$ cat config.mk
export PLATFORM = asap7
export DESIGN_NAME = wshbn_intercon_flat
export DESIGN_NICKNAME = d
export VERILOG_FILES = /design/src/rtl/wshbn_ic_pkg.sv /design/src/rtl/wshbn_intercon_if.sv /design/src/rtl/wshbn_wdt.sv /design/src/rtl/wshbn_intercon.sv /design/src/flat_wrapper.sv
export SDC_FILE = /design/constraint.sdc
export NUM_CORES = 1
export LEC_CHECK = 0
export BUFFER_PORTS_ARGS = -buffer_cell BUFx2_ASAP7_75t_R
export CAP_MARGIN = 20
export CELL_PAD_IN_SITES_DETAIL_PLACEMENT = 1
export CELL_PAD_IN_SITES_GLOBAL_PLACEMENT = 1
export CORE_MARGIN = 1
export CORE_UTILIZATION = 36
export CORNER = BC
export DETAILED_ROUTE_END_ITERATION = 12
export PLACE_DENSITY_LB_ADDON = 0.1
export SLEW_MARGIN = 15
export SYNTH_ARGS = -nofsm -noshare
export SYNTH_HDL_FRONTEND = slang
export SYNTH_HIERARCHICAL = 1
export SYNTH_MINIMUM_KEEP_SIZE = 0
export SYNTH_SLANG_ARGS = --single-unit
$ cat constraint.sdc
# times in ps, capacitances in fF
create_clock -name CLK_I -period 300 [get_ports CLK_I]
set_input_delay 30 -clock CLK_I [delete_from_list [all_inputs] [get_ports CLK_I]]
set_output_delay 30 -clock CLK_I [all_outputs]
set_load 5 [all_outputs]
$ cat src/rtl/wshbn_ic_pkg.sv
// Shared types and constants for the single-master Wishbone interconnect.
// Imported by the interconnect top level.
package wshbn_ic_pkg;

    // Width of the slave-select field taken from the master address.
    localparam int unsigned SelW = 4;

    // Largest slave count the select field can address.
    localparam int unsigned MaxSlv = 16;

    typedef enum logic [1:0] {
        StIdle,
        StActive,
        StResp
    } ic_state_e;

endpackage

$ cat src/rtl/wshbn_intercon_if.sv
// Bus bundle between one Wishbone master, the interconnect and N slaves.
// Signal names are seen from the interconnect (_I into it, _O out of it).
interface wshbn_intercon_if #(
    parameter int unsigned N_SLV = 4,
    parameter int unsigned ADR_W = 8,
    parameter int unsigned DAT_W = 32
);

    // Master side
    logic [ADR_W-1:0]       M_ADR_I;
    logic [DAT_W-1:0]       M_DAT_I;
    logic                   M_WE_I;
    logic                   M_STB_I;
    logic                   M_CYC_I;
    logic [DAT_W-1:0]       M_DAT_O;
    logic                   M_ACK_O;
    logic                   M_ERR_O;

    // Slave side
    logic [ADR_W-1:0]       S_ADR_O;
    logic [DAT_W-1:0]       S_DAT_O;
    logic                   S_WE_O;
    logic [N_SLV-1:0]       S_CYC_O;
    logic [N_SLV-1:0]       S_STB_O;
    logic [N_SLV*DAT_W-1:0] S_DAT_I;
    logic [N_SLV-1:0]       S_ACK_I;
    logic [N_SLV-1:0]       S_ERR_I;

    modport intercon (
        input  M_ADR_I, M_DAT_I, M_WE_I, M_STB_I, M_CYC_I,
        output M_DAT_O, M_ACK_O, M_ERR_O,
        output S_ADR_O, S_DAT_O, S_WE_O, S_CYC_O, S_STB_O,
        input  S_DAT_I, S_ACK_I, S_ERR_I
    );

    modport master (
        output M_ADR_I, M_DAT_I, M_WE_I, M_STB_I, M_CYC_I,
        input  M_DAT_O, M_ACK_O, M_ERR_O
    );

    modport slave (
        input  S_ADR_O, S_DAT_O, S_WE_O, S_CYC_O, S_STB_O,
        output S_DAT_I, S_ACK_I, S_ERR_I
    );

endinterface

$ cat src/rtl/wshbn_wdt.sv
// Bus-timeout watchdog: counts enabled cycles and pulses expire_o on the
// TIMEOUT-th one. TIMEOUT of 0 disables it.
module wshbn_wdt #(
    parameter int unsigned TIMEOUT = 255
) (
    input  logic clk_i,
    input  logic rst_ni,
    input  logic clear_i,
    input  logic enable_i,
    output logic expire_o
);

    localparam int unsigned CntW    = (TIMEOUT > 1) ? $clog2(TIMEOUT) : 1;
    localparam bit          Enabled = (TIMEOUT != 0);
    localparam logic [CntW-1:0] Last = Enabled ? CntW'(TIMEOUT - 1) : '0;

    logic [CntW-1:0] cnt_q, cnt_d;

    // Holds at Last so a late clear can never see a wrapped count.
    always_comb begin
        cnt_d = cnt_q;
        if (clear_i) begin
            cnt_d = '0;
        end else if (enable_i && (cnt_q != Last)) begin
            cnt_d = cnt_q + 1'b1;
        end
    end

    always_ff @(posedge clk_i or negedge rst_ni) begin
        if (!rst_ni) begin
            cnt_q <= '0;
        end else begin
            cnt_q <= cnt_d;
        end
    end

    assign expire_o = Enabled && enable_i && (cnt_q == Last);

endmodule

$ cat src/rtl/wshbn_intercon.sv
// Single-master, N-slave Wishbone interconnect with registered slave select,
// unmapped-address error, per-slave response routing and a bus watchdog.
module wshbn_intercon
    import wshbn_ic_pkg::*;
#(
    parameter int unsigned N_SLV   = 4,
    parameter int unsigned ADR_W   = 8,
    parameter int unsigned DAT_W   = 32,
    parameter int unsigned SEL_LO  = 4,
    parameter int unsigned TIMEOUT = 255
) (
    input  logic                CLK_I,
    input  logic                RST_I,
    wshbn_intercon_if.intercon  bus,
    output logic [7:0]          tmo_cnt_o,
    output logic [ADR_W-1:0]    err_adr_o
);

    ic_state_e        state_q, state_d;
    logic [SelW-1:0]  sel_q, sel_d;
    logic             err_q, err_d;
    logic [DAT_W-1:0] dat_q, dat_d;
    logic [7:0]       tmo_cnt_q, tmo_cnt_d;
    logic [ADR_W-1:0] err_adr_q, err_adr_d;

    logic [SelW-1:0]  adr_sel;
    logic             sel_ok;
    logic             active;
    logic             slv_ack;
    logic             slv_err;
    logic [DAT_W-1:0] slv_dat;
    logic             wdt_expire;
    logic [N_SLV-1:0] stb;

    assign bus.S_ADR_O = bus.M_ADR_I;
    assign bus.S_DAT_O = bus.M_DAT_I;
    assign bus.S_WE_O  = bus.M_WE_I;

    assign adr_sel = bus.M_ADR_I[SEL_LO +: SelW];
    assign sel_ok  = (32'(adr_sel) < N_SLV);
    assign active  = (state_q == StActive);

    // Only the registered selection is looked at; other slaves are ignored.
    always_comb begin
        slv_ack = 1'b0;
        slv_err = 1'b0;
        slv_dat = '0;
        for (int unsigned k = 0; k < N_SLV; k++) begin
            if (sel_q == SelW'(k)) begin
                slv_ack = bus.S_ACK_I[k];
                slv_err = bus.S_ERR_I[k];
                slv_dat = bus.S_DAT_I[k*DAT_W +: DAT_W];
            end
        end
    end

    wshbn_wdt #(
        .TIMEOUT (TIMEOUT)
    ) u_wdt (
        .clk_i    (CLK_I),
        .rst_ni   (RST_I),
        .clear_i  (!active),
        .enable_i (active),
        .expire_o (wdt_expire)
    );

    always_ff @(posedge CLK_I or negedge RST_I) begin
        if (!RST_I) begin
            state_q   <= StIdle;
            sel_q     <= '0;
            err_q     <= 1'b0;
            dat_q     <= '0;
            tmo_cnt_q <= '0;
            err_adr_q <= '0;
        end else begin
            state_q   <= state_d;
            sel_q     <= sel_d;
            err_q     <= err_d;
            dat_q     <= dat_d;
            tmo_cnt_q <= tmo_cnt_d;
            err_adr_q <= err_adr_d;
        end
    end

    always_comb begin
        state_d   = state_q;
        sel_d     = sel_q;
        err_d     = err_q;
        dat_d     = dat_q;
        tmo_cnt_d = tmo_cnt_q;
        err_adr_d = err_adr_q;
        unique case (state_q)
            StIdle: begin
                if (bus.M_CYC_I && bus.M_STB_I) begin
                    sel_d = adr_sel;
                    if (sel_ok) begin
                        state_d = StActive;
                    end else begin
                        err_d     = 1'b1;
                        err_adr_d = bus.M_ADR_I;
                        state_d   = StResp;
                    end
                end
            end
            StActive: begin
                // Abort first: the master is no longer waiting for anything.
                if (!bus.M_CYC_I) begin
                    state_d = StIdle;
                end else if (slv_err) begin
                    err_d     = 1'b1;
                    err_adr_d = bus.M_ADR_I;
                    state_d   = StResp;
                end else if (slv_ack) begin
                    err_d = 1'b0;
                    if (!bus.M_WE_I) begin
                        dat_d = slv_dat;
                    end
                    state_d = StResp;
                end else if (wdt_expire) begin
                    err_d     = 1'b1;
                    err_adr_d = bus.M_ADR_I;
                    tmo_cnt_d = (tmo_cnt_q == 8'hFF) ? tmo_cnt_q : tmo_cnt_q + 8'd1;
                    state_d   = StResp;
                end
            end
            StResp: begin
                state_d = StIdle;
            end
            default: begin
                state_d = StIdle;
            end
        endcase
    end

    always_comb begin
        stb = '0;
        for (int unsigned k = 0; k < N_SLV; k++) begin
            stb[k] = active && (sel_q == SelW'(k));
        end
        bus.S_CYC_O = stb;
        bus.S_STB_O = stb;
        bus.M_ACK_O = (state_q == StResp) && !err_q;
        bus.M_ERR_O = (state_q == StResp) && err_q;
        bus.M_DAT_O = dat_q;
        tmo_cnt_o   = tmo_cnt_q;
        err_adr_o   = err_adr_q;
    end

endmodule

$ cat src/flat_wrapper.sv
// flat-port wrapper written by rule: the top's interface ports become plain ports
module wshbn_intercon_flat import wshbn_ic_pkg::*;
#(
    parameter int unsigned N_SLV   = 4,
    parameter int unsigned ADR_W   = 8,
    parameter int unsigned DAT_W   = 32,
    parameter int unsigned SEL_LO  = 4,
    parameter int unsigned TIMEOUT = 255
)
  (CLK_I, RST_I, tmo_cnt_o, err_adr_o, bus_M_ADR_I, bus_M_DAT_I, bus_M_WE_I, bus_M_STB_I, bus_M_CYC_I, bus_M_DAT_O, bus_M_ACK_O, bus_M_ERR_O, bus_S_ADR_O, bus_S_DAT_O, bus_S_WE_O, bus_S_CYC_O, bus_S_STB_O, bus_S_DAT_I, bus_S_ACK_I, bus_S_ERR_I);
  wshbn_intercon_if #(.N_SLV(N_SLV), .ADR_W(ADR_W), .DAT_W(DAT_W)) bus_i ();
  input  logic CLK_I;
  input  logic RST_I;
  output logic [7:0] tmo_cnt_o;
  output logic [ADR_W-1:0] err_adr_o;
  input wire logic [$bits(bus_i.M_ADR_I)-1:0] bus_M_ADR_I;
  input wire logic [$bits(bus_i.M_DAT_I)-1:0] bus_M_DAT_I;
  input wire logic [$bits(bus_i.M_WE_I)-1:0] bus_M_WE_I;
  input wire logic [$bits(bus_i.M_STB_I)-1:0] bus_M_STB_I;
  input wire logic [$bits(bus_i.M_CYC_I)-1:0] bus_M_CYC_I;
  output wire logic [$bits(bus_i.M_DAT_O)-1:0] bus_M_DAT_O;
  output wire logic [$bits(bus_i.M_ACK_O)-1:0] bus_M_ACK_O;
  output wire logic [$bits(bus_i.M_ERR_O)-1:0] bus_M_ERR_O;
  output wire logic [$bits(bus_i.S_ADR_O)-1:0] bus_S_ADR_O;
  output wire logic [$bits(bus_i.S_DAT_O)-1:0] bus_S_DAT_O;
  output wire logic [$bits(bus_i.S_WE_O)-1:0] bus_S_WE_O;
  output wire logic [$bits(bus_i.S_CYC_O)-1:0] bus_S_CYC_O;
  output wire logic [$bits(bus_i.S_STB_O)-1:0] bus_S_STB_O;
  input wire logic [$bits(bus_i.S_DAT_I)-1:0] bus_S_DAT_I;
  input wire logic [$bits(bus_i.S_ACK_I)-1:0] bus_S_ACK_I;
  input wire logic [$bits(bus_i.S_ERR_I)-1:0] bus_S_ERR_I;
  assign bus_i.M_ADR_I = bus_M_ADR_I;
  assign bus_i.M_DAT_I = bus_M_DAT_I;
  assign bus_i.M_WE_I = bus_M_WE_I;
  assign bus_i.M_STB_I = bus_M_STB_I;
  assign bus_i.M_CYC_I = bus_M_CYC_I;
  assign bus_M_DAT_O = bus_i.M_DAT_O;
  assign bus_M_ACK_O = bus_i.M_ACK_O;
  assign bus_M_ERR_O = bus_i.M_ERR_O;
  assign bus_S_ADR_O = bus_i.S_ADR_O;
  assign bus_S_DAT_O = bus_i.S_DAT_O;
  assign bus_S_WE_O = bus_i.S_WE_O;
  assign bus_S_CYC_O = bus_i.S_CYC_O;
  assign bus_S_STB_O = bus_i.S_STB_O;
  assign bus_i.S_DAT_I = bus_S_DAT_I;
  assign bus_i.S_ACK_I = bus_S_ACK_I;
  assign bus_i.S_ERR_I = bus_S_ERR_I;
  wshbn_intercon #(.N_SLV(N_SLV), .ADR_W(ADR_W), .DAT_W(DAT_W), .SEL_LO(SEL_LO), .TIMEOUT(TIMEOUT)) u_core (.CLK_I(CLK_I), .RST_I(RST_I), .bus(bus_i), .tmo_cnt_o(tmo_cnt_o), .err_adr_o(err_adr_o));
endmodule
== Word-level counts from Yosys, hierarchy flattened ==
Cells that the tools add are included.
W data, S select, Z words.
Word-level totals
  register bits: 63
  bits of input ports: 181
  output and inout port bits: 99
  word-level logic and storage cells: 84
Cells by class
  add/sub/neg operators: 2
  $lt $le $gt $ge: 1
  equality and inequality tests: 16
  muxes and demuxes: 35
  bitwise gates (word level): 4
  reduce and logical (&&, ||, !) cells: 19
Operator list (count)
  $mux W32: 4
  $mux W8: 8
  $add A8 B1 Y8 const B: 2
  $eq A8 B8 Y1 const B: 2
  $pmux W8 S2: 1
  $mux W1: 14
  $mux W2: 6
  $reduce_and A6 Y1: 2
  $reduce_and A5 Y1: 2
  $logic_and A1 B1 Y1: 9
  $eq A4 B2 Y1 const B: 2
  $ne A8 B8 Y1 const B: 1
  $ne A2 B2 Y1 const B: 3
  $ne A3 B3 Y1 const B: 2
  $ne A5 B5 Y1 const B: 1
  $eq A4 B1 Y1 const B: 1
  $logic_not A4 Y1: 1
  $lt A4 B3 Y1 const B: 1
  $ne A4 B4 Y1 const B: 1
  $not A1 Y1: 4
  $pmux W2 S2: 1
  $reduce_and A2 Y1: 2
  $eq A2 B1 Y1 const B: 1
  $eq A2 B2 Y1 const B: 1
  5 further kinds: 5

== Depth between registers and ports, before layout ==
Gate-level depths: netlist of the first run.
  depth after elaboration: 9
  gate-level depth with buffers: 9
  depth with buffers taken out: 8

== By module ==
Netlist of the first run, hierarchy kept.
Modules (own cells, without submodules)
  wshbn_intercon: instances 1, cells an instance 414, area each 60.726 um2, sequential area each 20.849 um2
  wshbn_wdt: instances 1, cells an instance 39, area each 6.065 um2, sequential area each 3.033 um2

== Worst setup path before layout of the first run ==
OpenSTA, ideal clock, no wires.
  kind: flip-flop to flip-flop
  from: register u_core.u_wdt.cnt_q[3]
  to: register u_core.err_adr_q[0] (netlist: u_core/err_adr_o[0])
  setup time: 14.7 ps
  data arrival time: 239.1 ps
  required time: 285.3 ps
  setup slack: 46.2 ps
  cell stages (with the launch flop): 10
  path buffers: 1
  period minus slack after synthesis: 253.8 ps
  path through: DFFASRHQNx1 OR4x1 OR4x1 INVx1 AND3x1 INVx1 AO221x1 BUFx2 AOI21x1 OA21x2
Between the ends
  longest elaborated chain between the ends: 4
Ends and longest elaborated chain
  from (decl): RTL line wshbn_wdt.sv:17  | logic [CntW-1:0] cnt_q, cnt_d;
  from (signal assigned): RTL line wshbn_wdt.sv:33  | cnt_q <= cnt_d;
  $eq A8 B8 Y1: RTL line wshbn_wdt.sv:37  | assign expire_o = Enabled && enable_i && (cnt_q == Last);
  $logic_and A1 B1 Y1: RTL line wshbn_wdt.sv:37
  via u_core.wdt_expire: RTL line wshbn_intercon.sv:32  | logic wdt_expire;
  $ne A3 B3 Y1 (no line)
  $reduce_and A6 Y1 (no line)
  to (signal assigned): RTL line wshbn_intercon.sv:81  | err_adr_q <= err_adr_d;
  to (decl): RTL line wshbn_intercon.sv:24  | logic [ADR_W-1:0] err_adr_q, err_adr_d;
The timed path passes the listed nets, and every way through them passes these cells.
A chain may end at the register's enable or synchronous reset.

== Worst setup path in the final report of the first run ==
  from: register u_core.sel_q[0]
  to: output port bus_S_STB_O[1]
Between the ends
  longest elaborated chain between the ends: 2
Ends and longest elaborated chain
  from (decl): RTL line wshbn_intercon.sv:20  | logic [SelW-1:0] sel_q, sel_d;
  from (signal assigned): RTL line wshbn_intercon.sv:77  | sel_q <= sel_d;
  $eq A4 B1 Y1: RTL line wshbn_intercon.sv:138  | stb[k] = active && (sel_q == SelW'(k));
  $logic_and A1 B1 Y1: RTL line wshbn_intercon.sv:138
  to (decl): RTL line flat_wrapper.sv:28  | output wire logic [$bits(bus_i.S_STB_O)-1:0] bus_S_STB_O;
Every way passes these cells.

==> results of run 1 <==
cell type report:
cell class              count  area share (%)
multi-input cells         250            39.8
tie cells                  63            3.23
inverters                  59            3.09
clock buffers              15            2.27
well taps                 100            3.42
repair buffers            229            20.1
clock inverters             1          0.0855
flip-flops and latches     63            28.0
Yosys cell counts, drive strengths merged:
cell type	number
OAI21	3
INV	59
NOR3	2
OR5	3
OA31	1
OA211	1
XOR2	3
OR2	3
AO21	8
AND3	12
XNOR2	7
NAND2	9
AOI22	1
AO22	15
AND2	14
AO211	10
OA21	42
AND5	1
TIEHI	2
AOI211	2
DFFASRHQN	63
AO32	18
BUF	79
AND4	2
AO31	33
OR4	11
AOI21	1
NOR2	9
AO221	34
OR3	5
metal layers:
layer	up-vias	GRT usage (%)	part of all wire, %
M6	0	0.130	0.050
M3	407	18.8	45
M2	3017	22.3	39
M1	1996	-	-
M5	8	4.20	6.5
M4	168	3.20	8.9
M7	-	0	0
flip-flops by register name (all words and copies together), names as in the netlist:
signal / flops
u_core/bus.M_DAT_O: 32
u_core/err_adr_o: 8
u_core/err_q: 1
u_core/sel_q: 4
u_core/state_q: 2
u_core/tmo_cnt_o: 8
u_core/u_wdt/cnt_q: 8
per-stage QoR:
| step | hold WS (ps) | power (mW) | setup WS [ps] | utilization [%] |
|---|---|---|---|---|
| 4_1_cts | 1.45 | 1.30 | 7.67 | 46.6 |
| 2_1_floorplan | 13.1 | 0.881 | 46.2 | - |
| 5_1_grt | 0.279 | 1.34 | 1.93 | 46.6 |
| 6_report | 2.17 | 1.30 | 11.7 | 46.6 |
| 3_5_place_dp | 49.2 | 1.02 | 44.1 | 45.4 |
| 3_3_place_gp | 48.8 | 1.02 | 45.6 | 45.4 |
logic make-up after synthesis:
logic type / count (synthesis)
AO/OA/AOI/OAI: 169
XOR/XNOR: 10
buffers and inverters: 138
flip-flops: 63
other: 2
AND/OR/NAND/NOR: 71
repair_timing:
action / in CTS / in global routing
endpoints found under the setup margin: 0 / 2
hold buffers: 2 / 0
gates resized for setup: 0 / 1
hold endpoints to repair: 2 / 0
power groups by stage:
stage,combinational [mW],sequential (mW),clock (mW)
CTS,0.662,0.357,0.285
global placement,0.655,0.362,0
floorplan,0.528,0.353,0
global route,0.685,0.360,0.295
detailed placement,0.658,0.363,0
finish,0.659,0.357,0.281
how the worst max path moves through the flow:
stage	from	end	slack (ps)	depth (start not counted)
after global routing	u_core/sel_q[0]	bus_S_CYC_O[1]	2	5
after CTS	u_core/sel_q[2]	bus_S_STB_O[1]	8	5
after global placement	u_core/u_wdt/cnt_q[3]	u_core/tmo_cnt_o[2]	46	8
after detailed placement	u_core/u_wdt/cnt_q[3]	u_core/tmo_cnt_o[2]	44	8
final	u_core/sel_q[0]	bus_S_STB_O[1]	12	5
after floorplan	u_core/u_wdt/cnt_q[3]	u_core/err_adr_o[0]	46	9
==> results.yml, run 1 <==
finish:
  drive_gt1_share_pct: 53.8
  multiInputGateArea_um2: 34.0
  num_antenna_cells: 0
  final-seq-area_um2: 23.9
  fillers: 1224
  area_growth_pct: 27.7
  nNetsFinal: 856
  layout.cells.non_filler: 780
  layout_commonest_cell: "BUFx2"
  mostFrequentLayoutCells: "BUFx2, DFFASRHQNx1, TIEHIx1"
  fin_area_um2: 85.3
synthesis:
  synth_comb_area_leader: "compound AO/OA/AOI/OAI gates"
  synth_top_area_share_pct: 35.8
  yosys.area_share.simple_pct: 10.4
  ys_seq_area_share_pct: 35.8
  synth_area_um2: 66.8
  synthDistinctLibCells: 39
  synth_compound_gate_area_share_pct: 37.9
  avgSynthCellArea_um2: 0.147
  ys_ff_latch: 63
  syn_inst: 453
  synthXorXnorAreaFrac_pct: 2.40
  synth_fa_ha_area_share_pct: 0
  synth_top_cells_by_area: "DFFASRHQNx1, AO31x2, BUFx2"
  yosysWarnings: 34
  synth_top_area_cell: "DFFASRHQNx1"
timing:
  tightest_slew_ps: 164
  rsz0062_at_grt: "no"
  slew_viol_final: 0
  clock_skew_ps: 2.88
  hold_viol_final: 0
  setup_viol: 0
  clock.fmax_ghz: 3.47
  maxSlewHeadroom_pct: 48.9
  finalCritPeriodShare_pct: 96.1
  layout_min_cycle_time_ps: 288
  setup-tns-final_ps: 0
drt:
  wl_um: 2020
  drt_iter0_markers: 115
  wl_per_cell_um: 2.59
  drtPass1Iterations: 4
  wl_m4_um: 180
  drc: 0
  m2_length_um: 792
  routed-via-count: 5596
  m3WireLength_um: 913
  viasPerCell: 7.17
  ant_nets: 0
worst_setup_path:
  cp_max_fo: 30
  path_delay_family: "buffers and inverters"
  cp_slowest_cell: "DFFASRHQNx1"
  reg2reg_to: "u_core/tmo_cnt_o[2]"
  crit_chain: "INVx2 > AND3x1 > BUFx3 > AND2x2 > BUFx2"
  cpPeakStageDelay_ps: 68
  rr_startpoint: "u_core/u_wdt/cnt_q[3]"
  end_kind: "output pin"
  r2r_slack_ps: 40
  r2r_cells: 8
  critical_path_buf_inv_count: 3
  crit_required_ps: 270
  crit_type: "register to output pin"
  cp-start-kind: "register"
  cp.arrival_ps: 258
global_routing:
  grt_pass1_vias: 5444
  grt_usage_pct: 9.89
  grt_overflow: 0
  grt_pass1_wl_um: 3030
  grt_max_degree: 44
floorplan:
  die_y_um: 15.6
  core-area_um2: 183
  die_w_um: 15.6
  rows: 50
  ios: 280
  dieArea_um2: 244
  start_util_pct: 36.5
clocking:
  cts_num_sinks: 63
  clockBufferDepth: 2
  post-cts-setup-buffers: 0
  cts_buffers: 9
  cts-htree-levels: 3
  cts_tree: "built"
  root_buffer: "BUFx4"
  path_clk_slew_ps: 16
  clk_latency_ps: 46
power:
  sw_frac_of_total_pct: 39.5
  p_clk_share_pct: 21.7
  vdd_drop_max_mv: 2.85
  pwr-share-comb_pct: 50.8
  leakagePower_nw: 41.7
  p_seq_share_pct: 27.5
  p_int_mw: 0.785
  power_density_nw_per_um2: 15200
  p_switching_mw: 0.512
placement:
  placed_cell_area_um2: 83.1
  gp_congestion: 0.551
  dpl.hpwl_um: 1540
  portBuffers: 215
  dp_cells: 762
flow_run:
  cap_viol_max_count: 0
status:
  status: "finished clean"
hold_path:
  hp-class: "input port to asynchronous set/reset pin"
(Power assumes the default switching activity.)
==> run 2, diff against run 1 <==
--- a/config.mk
+++ b/config.mk
@@ -5,12 +5,13 @@
 export SDC_FILE = /design/constraint.sdc
 export NUM_CORES = 1
 export LEC_CHECK = 0
+export ABC_AREA = 1
 export BUFFER_PORTS_ARGS = -buffer_cell BUFx2_ASAP7_75t_R
 export CAP_MARGIN = 20
 export CELL_PAD_IN_SITES_DETAIL_PLACEMENT = 1
 export CELL_PAD_IN_SITES_GLOBAL_PLACEMENT = 1
 export CORE_MARGIN = 1
-export CORE_UTILIZATION = 36
+export CORE_UTILIZATION = 38
 export CORNER = BC
 export DETAILED_ROUTE_END_ITERATION = 12
 export PLACE_DENSITY_LB_ADDON = 0.1
@@ -20,3 +21,4 @@
 export SYNTH_HIERARCHICAL = 1
 export SYNTH_MINIMUM_KEEP_SIZE = 0
 export SYNTH_SLANG_ARGS = --single-unit
+export TNS_END_PERCENT = 50
==> results.yml, run 2 <==
worst_setup_path:
  end_kind: "output pin"
  cp_max_fo: 33
  crit_chain: "INVx4 > NAND2x2 > NOR2x2 > BUFx3 > AND2x2 > BUFx2"
  crit_required_ps: 270
  crit_type: "register to output pin"
  cpPeakStageDelay_ps: 71
  critical_path_buf_inv_count: 3
  cp-start-kind: "register"
  r2r_slack_ps: 30
  cp.arrival_ps: 242
  cp_slowest_cell: "DFFASRHQNx1"
  path_delay_family: "flip-flops"
drt:
  drt_iter0_markers: 127
  m3WireLength_um: 1080
  m2_length_um: 862
  drtPass1Iterations: 4
  wl_m4_um: 163
  ant_nets: 0
  drc: 0
  routed-via-count: 6482
  viasPerCell: 6.55
  wl_per_cell_um: 2.25
  wl_um: 2220
finish:
  fillers: 1557
  largest_reg_flops: 32
  num_antenna_cells: 0
  postLayoutCoreUtil_pct: 46.9
  nNetsFinal: 1057
  mostFrequentLayoutCells: "BUFx2, AND3x1, AND2x2"
  fin_area_um2: 101
  layout.cells.non_filler: 989
  layout_commonest_cell: "BUFx2"
  area_growth_pct: 21.3
  drive_gt1_share_pct: 50.3
power:
  power_density_nw_per_um2: 18400
  vdd_drop_max_mv: 4.79
  power_mw: 1.86
  leakagePower_nw: 65.1
synthesis:
  ys_ff_latch: 63
  synth_common_cells: "AND3x1, AND2x2, BUFx2, INVx1, DFFASRHQNx1"
  synthDistinctLibCells: 35
  synth.most_common_cell: "AND3x1"
  synth_fa_ha_area_share_pct: 0
  synth_area_um2: 83.2
  synth_compound_gate_area_share_pct: 10.3
  synth_top_area_cell: "DFFASRHQNx1"
  synthFlopType: "DFFASRHQNx1"
  synth_top_area_share_pct: 28.7
  synth_top_cells_by_area: "DFFASRHQNx1, AND3x1, AND2x2"
  yosys.area_share.simple_pct: 46.4
  yosysWarnings: 34
  ys_seq_area_share_pct: 28.7
  synthXorXnorAreaFrac_pct: 1.16
  syn_inst: 649
  avgSynthCellArea_um2: 0.128
  async_flop_share_pct: 100
  synth_comb_area_leader: "simple AND/OR/NAND/NOR gates"
global_routing:
  grt_pass1_vias: 6729
  grt_pass1_wl_um: 3450
  grt_max_degree: 46
  grt_usage_pct: 9.54
  grt_overflow: 0
clocking:
  clockBufferDepth: 2
  cts_buffers: 9
  cts_tree: "built"
  clk_latency_ps: 48
  cts-htree-levels: 3
  root_buffer: "BUFx4"
  path_clk_slew_ps: 19
  post_cts_resized: 0
  cts_num_sinks: 63
floorplan:
  die_w_um: 16.8
  start_util_pct: 38.7
  rows: 54
  core-area_um2: 215
  ios: 280
  die_y_um: 16.8
  dieArea_um2: 282
timing:
  clock_skew_ps: 3.40
  slew_viol_final: 0
  maxSlewHeadroom_pct: 60.5
  rsz0062_at_grt: "no"
  hold_viol_final: 0
  finalCritPeriodShare_pct: 90.7
  setup-tns-final_ps: 0
  tightest_slew_ps: 126
  setup_viol: 0
  clock.fmax_ghz: 3.67
  layout_setup_ws_ps: 27.8
  layout_min_cycle_time_ps: 272
  hold_slack_ps: 6.21
flow_run:
  cap_viol_max_count: 0
placement:
  dpl.hpwl_um: 1750
  gp_congestion: 0.554
  place_ws_ps: 36.1
  placed_cell_area_um2: 98.8
  dp_cells: 964
  portBuffers: 215
hold_path:
  hp-class: "input port to asynchronous set/reset pin"
status:
  status: "finished clean"
[run 2: changes by cell type after synthesis, sizes merged, moves of 32 or more]
cell	previous run	this run
AND2	14	72
AND3	12	72
AO221	34	0
AO31	33	1
NAND2	9	44
NOR2	9	56
NOR3	2	35
[run 2: what timing repair did]
item,4_1_cts,5_1_grt
endpoints found under the setup margin,0,0
hold buffers,9,0
setup buffers,0,0
hold endpoints to repair,15,0
[run 2: cell families (layout without fill, tap and decap cells)]
logic type      after synthesis  in the layout
simple gates                342            342
buf+inv                     158            329
compound gates               78             78
flops                        63             63
xor+xnor                      6              6
other cells                   2             63
[run 2: area by class of cell]
class	count	area (um^2)	share of cell area (%)
clock buffer	9	0.919	0.910
clock inverter	7	0.569	0.564
inverter	73	3.43	3.40
multi-input combinational	426	48.2	47.7
sequential	63	23.9	23.7
tap	108	3.15	3.12
tie	63	2.76	2.73
timing repair buffer	240	18.0	17.9
[run 2: final timing paths]
check,startpoint,endpoint,cells after the start
worst max-delay path,u_core/sel_q[0],bus_S_CYC_O[1],6
worst max register to register,u_core/sel_q[1],u_core/tmo_cnt_o[7],9
max in group asynchronous,RST_I,u_core/err_q,3
min in group CLK_I,bus_M_ADR_I[2],u_core/err_adr_o[2],4
worst min-delay path,RST_I,u_core/bus.M_DAT_O[21],2
worst min register to register,u_core/tmo_cnt_o[7],u_core/tmo_cnt_o[7],1
[run 2: metal layers]
layer  global-route usage, %  vias to the layer above  part of all wire, %
M1                         -                     2469                    -
M2                      21.0                     3478                   39
M3                      19.5                      350                   48
M4                      2.66                      171                  7.3
M5                      3.20                       14                  5.2
M6                     0.178                        0                 0.13
M7                         0                        -                    0
[run 2: worst reg2reg max path: cells and delay by family (launching register included)]
| kind | cells | stage delay [ps] |
|---|---|---|
| and+or+nand+nor | 7 | 144 |
| AOI/OAI and AO/OA | 1 | 10 |
| buffers and inverters | 1 | 31 |
| DFF | 1 | 70 |
[run 2: report_power, final]
part           switching [mW]  internal, mW  leakage (nW)
Sequential             0.0798         0.438          7.51
Clock                   0.134        0.0855          1.09
Combinational           0.704         0.419          56.5
==> run 3, diff against run 2 <==
--- a/config.mk
+++ b/config.mk
@@ -10,7 +10,7 @@
 export CAP_MARGIN = 20
 export CELL_PAD_IN_SITES_DETAIL_PLACEMENT = 1
 export CELL_PAD_IN_SITES_GLOBAL_PLACEMENT = 1
-export CORE_MARGIN = 1
+export CORE_MARGIN = 3
 export CORE_UTILIZATION = 38
 export CORNER = BC
 export DETAILED_ROUTE_END_ITERATION = 12
==> results.yml, run 3 (synthesis gave the netlist of run 2 again) <==
status:
  status: "finished clean"
floorplan:
  rows: 53
  dieArea_um2: 432
  die_w_um: 20.8
  core-area_um2: 211
  ios: 280
  start_util_pct: 39.4
  die_y_um: 20.8
worst_setup_path:
  crit_required_ps: 334
  cp-start-kind: "register"
  cp_max_fo: 15
  end_kind: "register"
  cp.arrival_ps: 311
  crit_type: "register to register"
global_routing:
  grt_max_degree: 64
  grt_pass1_vias: 6469
  grt_overflow: 0
  grt_pass1_wl_um: 3930
  grt_usage_pct: 7.32
timing:
  clock_skew_ps: 4.02
  finalCritPeriodShare_pct: 92.1
  setup_viol: 0
  slew_viol_final: 0
  clock.fmax_ghz: 3.62
  hold_viol_final: 0
  layout_min_cycle_time_ps: 276
  tightest_slew_ps: 138
  maxSlewHeadroom_pct: 56.9
  setup-tns-final_ps: 0
  rsz0062_at_grt: "no"
  layout_setup_ws_ps: 23.6
finish:
  largest_reg_flops: 32
  final-seq-area_um2: 23.9
  layout_commonest_cell: "BUFx2"
  num_antenna_cells: 0
  fillers: 1525
  drive_gt1_share_pct: 50.3
  mostFrequentLayoutCells: "BUFx2, AND3x1, AND2x2"
  postLayoutCoreUtil_pct: 47.9
  area_growth_pct: 21.5
  multiInputGateArea_um2: 48.2
  nNetsFinal: 1057
clocking:
  cts-htree-levels: 3
  cts_num_sinks: 63
  path_clk_slew_ps: 19
  cts_buffers: 9
  clk_latency_ps: 48
  clockBufferDepth: 2
  cts_tree: "built"
  post_cts_resized: 0
  root_buffer: "BUFx4"
drt:
  drt_iter0_markers: 89
  drtPass1Iterations: 3
  wl_um: 2690
  drc: 0
  viasPerCell: 6.56
  ant_nets: 0
  wl_per_cell_um: 2.73
  routed-via-count: 6477
placement:
  gp_congestion: 0.551
  dpl.hpwl_um: 2240
  portBuffers: 215
  place_ws_ps: 28.4
hold_path:
  hp-class: "input port to register"
power:
  leakagePower_nw: 65.3
  vdd_drop_max_mv: 4.69
  power_mw: 1.90
  power_density_nw_per_um2: 18800
flow_run:
  cap_viol_max_count: 0
## run 3: cell types whose count changed in the layout (fill, tap and decap cells not counted)
cell | before | now
INVx3 | 6 | 2
BUFx6f | 5 | 4
BUFx2 | 224 | 225
INVx4 | 2 | 4
BUFx12 | 0 | 2
## run 3: critical path: stages, from the launching register on
cell and delay, ps:
DFFASRHQNx1 71, INVx4 11, NAND2x2 13, NOR2x2 25
AND2x4 25, NOR2x2 11, AO21x2 32, BUFx3 34
NOR3x1 22, NOR2x2 9
## run 3: metal layers
metal  routed length, um  part of all wire (%)  up-vias  global-route usage [%]
M6                     0                     0        0                  0.0279
M1                     -                     -     2470                       -
M7                     0                     0        -                       0
M5                   333                    12        4                    5.46
M2                   931                    35     3444                    13.7
M3                  1110                    41      354                    13.0
M4                   313                    12      205                    4.12
## run 3: layout make-up
class                   count  share of cell area [%]
well taps                 106                    3.06
clock inverters             5                   0.447
flip-flops and latches     63                    23.6
tie cells                  63                    2.73
inverters                  73                    3.39
multi-input cells         426                    47.6
repair buffers            240                    17.8
clock buffers              11                    1.37
## run 3: where the power goes
| part | internal (mW) | switching [mW] | total, mW |
|---|---|---|---|
| clock network | 0.127 | 0.134 | 0.262 |
| logic | 0.418 | 0.706 | 1.12 |
| registers | 0.438 | 0.0796 | 0.518 |
## run 3: path summary, 6_finish.rpt
| path | from | end | slack (ps) | depth (start not counted) |
|---|---|---|---|---|
| worst max-delay path | u_core/sel_q[0] | u_core/bus.M_DAT_O[20] | 24 | 9 |
| worst min-delay path | bus_M_ADR_I[3] | u_core/err_adr_o[3] | 9 | 4 |
| worst max register to register | u_core/sel_q[0] | u_core/bus.M_DAT_O[20] | 24 | 9 |
| worst min register to register | u_core/err_q | u_core/err_q | 41 | 1 |
| max in group asynchronous | RST_I | u_core/err_adr_o[0] | 240 | 4 |
| min in group asynchronous | RST_I | u_core/bus.M_DAT_O[19] | 12 | 4 |
## run 3: per-stage QoR
stage	hold WS, ps	cell area, um^2	cells
floorplan	13.1	85.9	710
global placement	41.3	98.5	961
detailed placement	41.2	98.5	961
CTS	6.62	101	986
global route	6.27	101	987
finish	9.09	101	987
## run 3: repair_timing
action / 4_1_cts / 5_1_grt
hold buffers: 9 / 1
endpoints found under the hold margin: 15 / 1
setup endpoints to repair: 0 / 0
setup buffers: 0 / 0
